`src/rtl/seq_reader.sv`:
```
// rtl/seq_reader.sv - snapshot playback of a 4-bit LED sequence with timed show/gap phases
// Optional SEQ_READER_PAUSE_EN adds a pause input that freezes playback in SHOW/GAP.
module seq_reader #(
  parameter int N          = 64,
  parameter int ON_CYCLES  = 25000000,
  parameter int OFF_CYCLES = 12500000,
  parameter int LW         = $clog2(N/4) + 1
) (
  input  logic          CLK,
  input  logic          R,
  input  logic          start,
`ifdef SEQ_READER_PAUSE_EN
  input  logic          pause,
`endif
  input  logic [LW-1:0] len,
  input  logic [N-1:0]  data,
  output logic [3:0]    led,
  output logic [LW-1:0] step,
  output logic          busy,
  output logic          done
);

  localparam int TMAX = (ON_CYCLES > OFF_CYCLES) ? ON_CYCLES : OFF_CYCLES;
  localparam int TW   = (TMAX > 1) ? $clog2(TMAX) : 1;

  localparam logic [LW-1:0] MAX_LEN  = LW'(N/4);
  localparam logic [TW-1:0] ON_LAST  = TW'(ON_CYCLES - 1);
  localparam logic [TW-1:0] OFF_LAST = TW'(OFF_CYCLES - 1);

  localparam logic [1:0] S_IDLE = 2'd0;
  localparam logic [1:0] S_SHOW = 2'd1;
  localparam logic [1:0] S_GAP  = 2'd2;
  localparam logic [1:0] S_DONE = 2'd3;

  logic [1:0]    r_state;
  logic [TW-1:0] r_timer;
  logic [LW-1:0] r_step;
  logic [LW-1:0] r_len;
  logic [N-1:0]  r_data;
  logic [3:0]    r_led;
  logic          r_busy;
  logic          r_done;

  logic [LW-1:0] w_len_clamped;
  logic [LW-1:0] w_step_inc;
  logic [N-1:0]  w_data_next;
  logic          w_hold;

  assign w_len_clamped = (len > MAX_LEN) ? MAX_LEN : len;
  assign w_step_inc    = r_step + LW'(1);
  // The shadow copy shifts left one nibble per step, so the current pattern is always the top nibble.
  assign w_data_next   = r_data << 4;

`ifdef SEQ_READER_PAUSE_EN
  assign w_hold = pause;
`else
  assign w_hold = 1'b0;
`endif

  always_ff @(posedge CLK or negedge R) begin
    if (!R) begin
      r_state <= S_IDLE;
      r_timer <= '0;
      r_step  <= '0;
      r_len   <= '0;
      r_data  <= '0;
      r_led   <= 4'b0000;
      r_busy  <= 1'b0;
      r_done  <= 1'b0;
    end else begin
      case (r_state)
        S_IDLE: begin
          r_step <= '0;
          if (start) begin
            r_data  <= data;
            r_len   <= w_len_clamped;
            r_timer <= '0;
            if (w_len_clamped == '0) begin
              r_state <= S_DONE;
              r_done  <= 1'b1;
            end else begin
              r_state <= S_SHOW;
              r_busy  <= 1'b1;
              r_led   <= data[N-1 -: 4];
            end
          end
        end
        S_SHOW: begin
          if (!w_hold) begin
            if (r_timer == ON_LAST) begin
              r_timer <= '0;
              r_led   <= 4'b0000;
              r_state <= S_GAP;
            end else begin
              r_timer <= r_timer + TW'(1);
            end
          end
        end
        S_GAP: begin
          if (!w_hold) begin
            if (r_timer == OFF_LAST) begin
              r_timer <= '0;
              if (w_step_inc == r_len) begin
                r_state <= S_DONE;
                r_busy  <= 1'b0;
                r_done  <= 1'b1;
              end else begin
                r_state <= S_SHOW;
                r_step  <= w_step_inc;
                r_data  <= w_data_next;
                r_led   <= w_data_next[N-1 -: 4];
              end
            end else begin
              r_timer <= r_timer + TW'(1);
            end
          end
        end
        default: begin
          r_state <= S_IDLE;
          r_done  <= 1'b0;
          r_busy  <= 1'b0;
          r_led   <= 4'b0000;
          r_step  <= '0;
          r_timer <= '0;
        end
      endcase
    end
  end

  assign led  = r_led;
  assign step = r_step;
  assign busy = r_busy;
  assign done = r_done;

endmodule

```
`config.mk`:
```
export PLATFORM = ihp-sg13g2
export DESIGN_NAME = seq_reader
export DESIGN_NICKNAME = d
export VERILOG_FILES = /design/src/rtl/seq_reader.sv
export SDC_FILE = /design/constraint.sdc
export NUM_CORES = 1
export LEC_CHECK = 0
export BUFFER_PORTS_ARGS = -buffer_cell sg13g2_buf_2
export CORE_MARGIN = 30
export CORE_UTILIZATION = 50
export CTS_CLUSTER_DIAMETER = 50
export DETAILED_ROUTE_END_ITERATION = 16
export GPL_ROUTABILITY_DRIVEN = 1
export PLACE_DENSITY_LB_ADDON = 0.25
export SYNTH_ARGS = -nofsm -noshare
export SYNTH_HDL_FRONTEND = slang
export SYNTH_SLANG_ARGS = --single-unit
```
`constraint.sdc`:
```
create_clock -name CLK -period 3.9 [get_ports CLK]
set_input_delay 0.585 -clock CLK [delete_from_list [all_inputs] [get_ports CLK]]
set_output_delay 0.585 -clock CLK [all_outputs]
set_load 0.05 [all_outputs]
```
---- Word level (Yosys, flattened, before mapping) ----
Index checks and enable logic that the tools add are counted.
word-level totals
  flip-flop bits (word level) ............. 103
  input bits .............................. 72
  output and inout bits ................... 11
  word-level logic and storage cells ...... 68
operators by class
  add/sub/neg operators ................... 2
  order comparisons ....................... 1
  equality and inequality tests ........... 12
  multiplexer cells ....................... 34
  bitwise gates (word level) .............. 1
  reductions and logical operators ........ 10
operators with widths
  kind                     count
  $mux W60                 3
  $pmux W60 S2             1
  $mux W25                 3
  $pmux W25 S3             1
  $add A25 B1 Y25 const B  1
  $eq A25 B24 Y1 const B   1
  $eq A25 B25 Y1 const B   1
  $mux W4                  5
  $mux W5                  3
  $reduce_and A5 Y1        3
  $ne A2 B2 Y1 const B     7
  $pmux W4 S3              1
  $mux W2                  5
  $pmux W5 S2              1
  $mux W1                  8
  $pmux W1 S3              2
  $pmux W2 S3              1
  $reduce_and A3 Y1        2
  $add A5 B1 Y5 const B    1
  $eq A5 B5 Y1             1
  $gt A5 B5 Y1 const B     1
  $logic_not A5 Y1         1
  $reduce_and A4 Y1        1
  $eq A2 B1 Y1 const B     1
  5 further kinds          5

---- Longest topological paths before layout ----
Gate-level depths: netlist (run 1).
  depth after elaboration ................. 6
  mapped depth ............................ 10

---- Least setup slack after synthesis (run 1) ----
No wires, ideal clock.
  path kind ............................... reg2reg
  start point ............................. reg r_step[2], in the netlist step[2]
  end point ............................... reg r_data[4]
  data arrival time ....................... 1.507 ns
  data required time ...................... 3.778 ns
  setup slack ............................. 2.271 ns
  cell stages (with the launch flop) ...... 11
  buffers on the path ..................... 4
  cell sequence ........................... dfrbpq_1 > buf_8 > nand3_1 > buf_4 > xor2_1 > a221oi_1 > nor2_2 > a21oi_2 > buf_8 > buf_16 > mux2_1
on the way
  longest elaborated chain between the ends .. 4
RTL lines
  what                         line  text
  start, declared              37    logic [LW-1:0] r_step;
  start signal, assigned       109   r_step <= w_step_inc;
  $add A5 B1 Y5                50    assign w_step_inc = r_step + LW'(1);
  $eq A5 B5 Y1                 103   if (w_step_inc == r_len) begin
  $ne A2 B2 Y1 (no line)       -
  $reduce_and A4 Y1 (no line)  -
  end signal, assigned         75    r_data <= data;
  end signal, assigned         110   r_data <= w_data_next;
  end, declared                39    logic [N-1:0] r_data;
No other way between the ends.
A chain may end at the register's enable or synchronous reset.

---- Final worst setup path (run 1) ----
  start point ............................. reg r_step[0], in the netlist step[0]
  end point ............................... reg r_data[43]
The elaborated chain is that of the path after synthesis.

==> results.sh, run 1 <==
export IMPL_violations="fanout limit"
export IMPL_coreArea_sq_um=20700
export IMPL_drtPass1Iterations=4
export IMPL_vias=4139
export IMPL_cp_max_fo=8
export IMPL_drtIter0Drc=228
export IMPL_initial_utilization_pct=50.6
export IMPL_grt_pass1_vias=4389
export IMPL_ys_types=37
export IMPL_r2r_end="r_data[43]$_DFFE_PN0P_"
export IMPL_cap_viol_max_count=0
export IMPL_tap_cells=0
export IMPL_pin_count=83
export IMPL_clk_latency_ns=0.30
export IMPL_chipWidth_um=205
export IMPL_netlist_area_sq_um=10500
export IMPL_totalPowerFinal_w=0.00249
export IMPL_finalClockSkew_ns=0.00371
export IMPL_cts_htree_levels=4
export IMPL_synthCells=519
export IMPL_metal4_usage_pct=0.0420
export IMPL_post_route_min_period_ns=2.22
export IMPL_syn_area_per_cell_sq_um=20.2
export IMPL_most_common_layout_cells="dfrbpq_1, buf_2, mux2_1"
export IMPL_fmax_mhz=450
export IMPL_antennaDiodeCount=0
export IMPL_final_cells=629
export IMPL_ys_warn_count=1
export IMPL_arrival_ns=2.40
export IMPL_p_leak_nw=643
export IMPL_synth_area_top_cells="dfrbpq_1, mux2_1, mux2_2"
export IMPL_worst_setup_path_start_kind="flip-flop"
export IMPL_synth_seq_cells=103
export IMPL_drive_gt1_share_pct=23.4
export IMPL_gp_congestion=0.528
export IMPL_use_metal3_pct=9.38
export IMPL_tns_ns=0
export IMPL_finalHoldViolations=0
export IMPL_drc_errors=0
export IMPL_synth_top_area_cell="dfrbpq_1"
export IMPL_fp_row_count=38
export IMPL_ff2ff_setup_slack_ns=1.68
export IMPL_grt_pass1_wl_mm=29.3
export IMPL_finalCritPeriodShare_pct=57.0
export IMPL_wirelength_mm=18.9
export IMPL_cts_max_path_buffers=2
export IMPL_crit_path_end_kind="flip-flop"
export IMPL_drv_fanout=1
export IMPL_cts_buffers=17
export IMPL_via_per_inst=6.58
export IMPL_area_delta_synth_final_pct=10.2
export IMPL_dp_hpwl_mm=14.9
export IMPL_holdPathStages=2
export IMPL_cts_tree="built"
export IMPL_grt_max_degree=17
export IMPL_holdCritStartpoint="r_len[2]$_DFFE_PN0P_"
export IMPL_cts_setup_buffers=0
export IMPL_die_area_sq_um=41900
export IMPL_rsz0062_at_grt="no"
export IMPL_antenna_found_initial=0
export IMPL_grt_ovfl_total=0
export IMPL_ys_flop_type="dfrbpq_1"
export IMPL_layout_nets=694
export IMPL_die_y_um=205
export IMPL_r2r_cells=9
export IMPL_cts_sinks=103
export IMPL_whs_endpoint="r_len[2]$_DFFE_PN0P_"
export IMPL_slew_headroom_pct=84.1
export IMPL_cts_clk_slew_worst_paths_ns=0.03
export IMPL_cts_root_buffer="buf_8"
export IMPL_setup_viol_count_final=0
export IMPL_dp_cells=603
export IMPL_post_cts_resized=0
export IMPL_status="finished with violations"
export IMPL_final_common_cell="dfrbpq_1"
export IMPL_syn_nets=591
export IMPL_grt_usage_pct=6.07
export IMPL_r2r_start="step[0]$_DFFE_PN0P_"
export IMPL_yosysTopAreaCellShare_pct=48.2
export IMPL_tightestPinTransition_ns=0.400
export IMPL_max_vdd_ir_drop_uv=1560
export IMPL_power_density_nw_per_um2=216
export IMPL_slew_violations=0
export IMPL_cp_data_required_time_ns=4.08
export IMPL_avgRoutedWirePerCell_um=30.1
export IMPL_cts_hold_buf=0
export IMPL_numPortBuffers=82
export IMPL_postRouteAntennaNets=0
export IMPL_grt_use_metal2_pct=15.5
export IMPL_crit_type="reg2reg"
export IMPL_hold_path_class="reg2reg"
export IMPL_grt_busiest_layer="Metal2"
export IMPL_seq_area_frac_synth_pct=48.2
-- synth_stat cells, types with 2 or more instances --
library cell  number
o21ai_1           46
buf_1             14
mux2_2            35
a221oi_1           3
nor2_2             3
nor3_1             5
dfrbpq_1         103
buf_2              6
nand2_1           38
nand2b_1           8
nor3_2             2
mux2_1            75
xnor2_1           10
and4_1            10
a22oi_1            2
a21oi_2            2
nand3_1           17
a21o_1            12
or4_1              7
xor2_1             4
or4_2              2
inv_1             15
nand3b_1           3
nor2b_1           10
buf_8             11
nand4_1           11
nor2_1            23
buf_16             7
nor4_1             7
buf_4              3
and2_1             7
a21oi_1           13
-- report_power, final --
| part | total (W) | switching, W | internal (W) |
|---|---|---|---|
| Clock | 0.000933 | 0.000312 | 0.000621 |
| Combinational | 0.0000888 | 0.0000405 | 0.0000483 |
| Sequential | 0.00147 | 0.0000268 | 0.00144 |
-- worst max-delay path, cell delays in order, from the launching register on --
cell and delay (ns):
dfrbpq_1 0.26, nand3_1 0.25, xor2_1 0.15, a221oi_1 0.30
nor2_2 0.11, a21oi_2 0.15, buf_1 0.21, buf_1 0.23
buf_1 0.23, mux2_1 0.20
-- through the flow --
step | hold WS, ns | worst slack [ns] | cell area (sq um) | util, %
detailed placement | 0.296 | 1.68 | 10700 | 51.9
finish | 0.298 | 1.68 | 11500 | 55.8
global placement | 0.290 | 1.76 | 10700 | 51.9
global route | 0.323 | 1.50 | 11500 | 55.8
CTS | 0.304 | 1.68 | 11500 | 55.8
floorplan | 0.270 | 2.27 | 10500 | -
-- sequential cells by signal, summed over array words and instances, names as in the netlist --
name / flops
busy: 1
done: 1
led: 4
r_data: 60
r_len: 5
r_state: 2
r_timer: 25
step: 5
-- layer usage --
metal / part of all wire [%] / wire [um] / up-vias
Metal1: - / - / 2130
Metal2: 55 / 10500 / 1922
Metal3: 43 / 8160 / 87
Metal4: 1.7 / 330 / 0
Metal5: 0 / 0 / -
-- worst max path at each step --
stage	from	endpoint	slack, ns	cells after the start
after global routing	step[0]$_DFFE_PN0P_	r_data[36]$_DFFE_PN0P_	1.50	9
after detailed placement	start	r_data[43]$_DFFE_PN0P_	1.68	9
after CTS	step[0]$_DFFE_PN0P_	r_data[38]$_DFFE_PN0P_	1.68	9
after floorplan	step[2]$_DFFE_PN0P_	r_data[4]$_DFFE_PN0P_	2.27	10
final	step[0]$_DFFE_PN0P_	r_data[43]$_DFFE_PN0P_	1.68	9
after global placement	start	r_data[39]$_DFFE_PN0P_	1.76	9
-- logic make-up after synthesis --
kind of cell,synth area share [%]
AO/OA/AOI/OAI,7.61
XOR/XNOR,1.94
buffers and inverters,8.41
flip-flops,48.2
multiplexers,19.7
AND/OR/NAND/NOR,14.1
-- final cells by class --
cell class | instances | area, sq um
flip-flops and latches | 103 | 5050
fillers | 1114 | 9150
clock buffers | 17 | 749
clock inverters | 9 | 49.0
repair buffers | 126 | 1060
multi-input cells | 358 | 4540
inverters | 16 | 88.9
Note: power is estimated with default switching activity, not from simulation.
==> inputs of run 2 (changes only) <==
==> constraint.sdc (replaced) <==
create_clock -name CLK -period 1.9 [get_ports CLK]
set_input_delay 0.285 -clock CLK [delete_from_list [all_inputs] [get_ports CLK]]
set_output_delay 0.285 -clock CLK [all_outputs]
set_load 0.05 [all_outputs]
==> results.sh, run 2 (same netlist as run 1, synthesis figures left out) <==
export IMPL_status="finished with violations"
export IMPL_violations="fanout limit"
export IMPL_wirelength_mm=19.0
export IMPL_grt_max_degree=17
export IMPL_crit_type="reg2reg"
export IMPL_via_per_inst=6.43
export IMPL_cts_buffers=17
export IMPL_antenna_found_initial=0
export IMPL_utilization_pct=56.2
export IMPL_cts_sinks=103
export IMPL_cts_hold_buf=0
export IMPL_initial_utilization_pct=50.6
export IMPL_worst_setup_path_start_kind="flip-flop"
export IMPL_die_area_sq_um=41900
export IMPL_final_cell_area_sq_um=11600
export IMPL_place_area_sq_um=10800
export IMPL_numPortBuffers=82
export IMPL_power_density_nw_per_um2=440
export IMPL_finalClockSkew_ns=0.00382
export IMPL_cts_max_path_buffers=2
export IMPL_post_route_min_period_ns=1.75
export IMPL_drive_gt1_share_pct=24.3
export IMPL_area_delta_synth_final_pct=11.0
export IMPL_tightestPinTransition_ns=0.423
export IMPL_clk_latency_ns=0.29
export IMPL_drv_fanout=1
export IMPL_max_vdd_ir_drop_uv=3880
export IMPL_most_common_layout_cells="dfrbpq_1, buf_2, mux2_1"
export IMPL_antennaDiodeCount=0
export IMPL_arrival_ns=1.92
export IMPL_die_y_um=205
export IMPL_cp_data_required_time_ns=2.07
export IMPL_finalHoldViolations=0
export IMPL_cts_setup_buffers=0
export IMPL_fmax_mhz=572
export IMPL_cts_tree="built"
export IMPL_postRouteAntennaNets=0
export IMPL_totalPowerFinal_w=0.00511
export IMPL_cts_clk_slew_worst_paths_ns=0.03
export IMPL_grt_usage_pct=6.00
export IMPL_r2r_start="step[0]$_DFFE_PN0P_"
export IMPL_final_cells=638
export IMPL_cts_htree_levels=4
export IMPL_drtPass1Iterations=4
export IMPL_setup_viol_count_final=0
export IMPL_cap_viol_max_count=0
export IMPL_cp_max_fo=8
export IMPL_r2r_cells=8
export IMPL_crit_path_end_kind="flip-flop"
export IMPL_r2r_end="r_data[20]$_DFFE_PN0P_"
export IMPL_post_cts_resized=0
export IMPL_vias=4102
export IMPL_grt_ovfl_total=0
export IMPL_chipWidth_um=205
export IMPL_reg_top3="r_data x60, r_timer x25"
export IMPL_holdPathStages=3
export IMPL_slew_headroom_pct=83.1
export IMPL_fillers=1101
export IMPL_largest_register="r_data"
export IMPL_slew_violations=0
export IMPL_fp_row_count=38
export IMPL_p_leak_nw=643
export IMPL_dp_cells=612
export IMPL_final_common_cell="dfrbpq_1"
export IMPL_hold_path_class="in2reg"
export IMPL_cts_root_buffer="buf_8"
export IMPL_critPathLaunch="step[0]$_DFFE_PN0P_"
export IMPL_coreArea_sq_um=20700
export IMPL_grt_pass1_wl_mm=29.1
export IMPL_avgRoutedWirePerCell_um=29.8
export IMPL_rsz0062_at_grt="no"
export IMPL_endpoint="r_data[20]$_DFFE_PN0P_"
export IMPL_tap_cells=0
export IMPL_drc_errors=0
export IMPL_tns_ns=0
export IMPL_ff2ff_setup_slack_ns=0.15
export IMPL_grt_pass1_vias=4377
export IMPL_finalCritPeriodShare_pct=92.0
export IMPL_dp_hpwl_mm=15.2
export IMPL_pin_count=83
export IMPL_gp_congestion=0.529
export IMPL_layout_nets=703
export IMPL_drtIter0Drc=195
export IMPL_largest_reg_flops=60
run 2: power breakdown:
group	switching (W)	internal (W)	total, W
clock network	0.000633	0.00127	0.00191
logic	0.0000818	0.0000997	0.000182
registers	0.0000567	0.00296	0.00302
total	0.000772	0.00434	0.00511
run 2: worst min-delay path by stage:
stage,endpoint,startpoint
floorplan,r_len[2]$_DFFE_PN0P_,r_len[2]$_DFFE_PN0P_
global placement,r_len[2]$_DFFE_PN0P_,r_len[2]$_DFFE_PN0P_
detailed placement,r_data[1]$_DFFE_PN0P_,r_data[1]$_DFFE_PN0P_
CTS,r_data[1]$_DFFE_PN0P_,data[1]
global route,r_data[1]$_DFFE_PN0P_,data[1]
finish,r_data[1]$_DFFE_PN0P_,data[1]
run 2: cell type report:
| type | instances | area (sq um) | area share [%] |
|---|---|---|---|
| Sequential cell | 103 | 5050 | 43.4 |
| Multi-Input combinational cell | 358 | 4540 | 39.1 |
| Timing Repair Buffer | 135 | 1140 | 9.84 |
| Clock buffer | 17 | 749 | 6.45 |
| Inverter | 16 | 88.9 | 0.765 |
| Clock inverter | 9 | 49.0 | 0.422 |
run 2: critical path, stage by stage, from the launching register on:
cell      delay (ns)
dfrbpq_1        0.25
nand3_1         0.23
xor2_1          0.15
a221oi_1        0.22
nor2_2          0.10
a21oi_2         0.10
buf_2           0.13
buf_1           0.23
mux2_1          0.22
run 2: stage by stage:
step	hold WS, ns	setup WS, ns
after detailed placement	0.298	0.173
after global routing	0.144	0.0438
after floorplan	0.270	0.271
final	0.165	0.152
after global placement	0.296	0.221
after CTS	0.148	0.166
run 2: layer usage:
layer	track usage (%)	wire length (um)
Metal4	0.115	369
Metal3	9.75	8380
Metal2	14.7	10300
Metal5	0	16
==> inputs of run 3 (changes only) <==
--- a/config.mk
+++ b/config.mk
@@ -12,6 +12,7 @@
 export DETAILED_ROUTE_END_ITERATION = 16
 export GPL_ROUTABILITY_DRIVEN = 1
 export PLACE_DENSITY_LB_ADDON = 0.25
+export SETUP_SLACK_MARGIN = 0.4
 export SYNTH_ARGS = -nofsm -noshare
 export SYNTH_HDL_FRONTEND = slang
 export SYNTH_SLANG_ARGS = --single-unit
==> results.sh, run 3 (same netlist as run 1, synthesis figures left out) <==
export IMPL_crit_path_frequent_cell="buf_8"
export IMPL_drv_fanout=1
export IMPL_initial_utilization_pct=50.6
export IMPL_slew_headroom_pct=85.2
export IMPL_status="finished with violations"
export IMPL_power_frac_comb_pct=4.0
export IMPL_tap_cells=0
export IMPL_fmax_mhz=663
export IMPL_whs_ns=0.152
export IMPL_cp_cell_sequence="and4_2, nand4_1, nor3_2, nor2_2, a21oi_2, buf_2, buf_8, buf_8, mux2_1"
export IMPL_internal_power_w=0.00439
export IMPL_antenna_found_initial=0
export IMPL_metal3_length_mm=8.46
export IMPL_clk_latency_ns=0.30
export IMPL_cp_data_required_time_ns=2.07
export IMPL_tightestPinTransition_ns=0.371
export IMPL_drtIter0Drc=225
export IMPL_cap_viol_max_count=0
export IMPL_postRouteAntennaNets=0
export IMPL_crit_type="reg2reg"
export IMPL_switching_share_pct=15.2
export IMPL_via_per_inst=6.21
export IMPL_post_route_min_period_ns=1.51
export IMPL_finalHoldViolations=0
export IMPL_fp_row_count=38
export IMPL_rsz0062_at_grt="yes"
export IMPL_arrival_ns=1.68
export IMPL_cts_root_buffer="buf_8"
export IMPL_area_delta_synth_final_pct=19.8
export IMPL_critPathSlowestCell="and4_2"
export IMPL_cts_sinks=103
export IMPL_chipWidth_um=205
export IMPL_die_y_um=205
export IMPL_drc_errors=0
export IMPL_crit_path_end_kind="flip-flop"
export IMPL_cp_max_fo=7
export IMPL_cts_htree_levels=4
export IMPL_vias=4415
export IMPL_grt_pass1_wl_mm=30.1
export IMPL_layout_nets=770
export IMPL_p_seq_share_pct=58.4
export IMPL_finalClockSkew_ns=0.0107
export IMPL_pin_count=83
export IMPL_hold_path_class="in2reg"
export IMPL_cts_hold_buf=0
export IMPL_clkPwrFrac_pct=37.7
export IMPL_violations="fanout limit"
export IMPL_die_area_sq_um=41900
export IMPL_numPortBuffers=82
export IMPL_power_density_nw_per_um2=413
export IMPL_gp_congestion=0.532
export IMPL_antennaDiodeCount=0
export IMPL_wirelength_mm=19.9
export IMPL_cts_buffers=17
export IMPL_largest_reg_flops=60
export IMPL_dp_hpwl_mm=14.8
export IMPL_tns_ns=0
export IMPL_reg_top3="r_data x60, r_timer x25"
export IMPL_coreArea_sq_um=20700
export IMPL_drtPass1Iterations=5
export IMPL_setup_viol_count_final=0
export IMPL_drive_gt1_share_pct=27.7
export IMPL_drt_metal2_wl_mm=10.7
export IMPL_max_vdd_ir_drop_uv=21800
export IMPL_slew_violations=0
export IMPL_cts_clk_slew_worst_paths_ns=0.03
export IMPL_largest_register="r_data"
export IMPL_grt_usage_pct=6.13
export IMPL_cts_max_path_buffers=2
export IMPL_critPathMaxStageDelay_ns=0.22
export IMPL_power_net_switching_w=0.000786
export IMPL_final_common_cell="buf_1"
export IMPL_finalCritPeriodShare_pct=79.4
export IMPL_cts_tree="built"
export IMPL_grt_pass1_vias=4452
export IMPL_p_leak_nw=606
export IMPL_most_common_layout_cells="buf_1, buf_2, dfrbpq_1"
export IMPL_dr_wl_metal4_um=737
export IMPL_grt_ovfl_total=0
export IMPL_worst_setup_path_start_kind="flip-flop"
export IMPL_grt_max_degree=17
export IMPL_avgRoutedWirePerCell_um=27.9
run 3: area by class of cell:
class,count,area [sq um]
fillers,1029,8150
repair buffers,202,1960
multi-input cells,358,4570
flip-flops and latches,103,5070
inverters,16,88.9
clock buffers,23,793
clock inverters,9,49.0
run 3: repair_timing:
item                       in CTS  in global routing
gates resized for setup        14                 28
setup buffers                  39                 27
pin swaps                       9                 17
setup endpoints to repair      71                 80
run 3: path summary, 6_finish.rpt:
path / startpoint / cells past startpoint / slack [ns] / end
worst max-delay path: r_timer[3]$_DFFE_PN0P_ / 9 / 0.39 / r_data[54]$_DFFE_PN0P_
worst min-delay path: data[3] / 3 / 0.15 / r_data[3]$_DFFE_PN0P_
worst max register to register: r_timer[3]$_DFFE_PN0P_ / 9 / 0.39 / r_data[54]$_DFFE_PN0P_
worst min register to register: r_len[2]$_DFFE_PN0P_ / 2 / 0.29 / r_len[2]$_DFFE_PN0P_
max in group asynchronous: R / 3 / 1.15 / r_len[3]$_DFFE_PN0P_
min in group asynchronous: R / 2 / 0.35 / r_data[18]$_DFFE_PN0P_
run 3: per-stage QoR:
stage / instances / area [sq um] / setup WS [ns] / power [W] / utilization [%]
4_1_cts: 684 / 12100 / 0.386 / 0.00519 / 58.7
3_5_place_dp: 613 / 10900 / 0.224 / 0.00322 / 52.9
5_1_grt: 711 / 12500 / 0.295 / 0.00531 / 60.6
3_3_place_gp: 613 / 10900 / 0.268 / 0.00322 / 52.9
6_report: 711 / 12500 / 0.391 / 0.00518 / 60.6
2_1_floorplan: 519 / 10500 / 0.368 / 0.00313 / -
run 3: power groups by stage:
stage / Clock, W / Sequential (W) / Combinational [W]
floorplan: 0 / 0.00302 / 0.000102
global placement: 0 / 0.00304 / 0.000176
detailed placement: 0 / 0.00304 / 0.000180
CTS: 0.00199 / 0.00301 / 0.000192
global route: 0.00207 / 0.00302 / 0.000223
finish: 0.00195 / 0.00302 / 0.000205
run 3: critical path: cells and delay by family, from the launching register on:
kind,cells,cell delay [ns]
AO/OA/AOI/OAI,1,0.10
flip-flops,1,0.20
AND/OR/NAND/NOR,4,0.64
buffers and inverters,3,0.29
multiplexers,1,0.16
run 3: metal layers:
metal / global-route usage, % / share of wire, % / vias up
Metal5: 0 / 0 / -
Metal4: 0 / 3.7 / 0
Metal3: 9.52 / 43 / 124
Metal2: 15.7 / 54 / 1996
Metal1: - / - / 2295
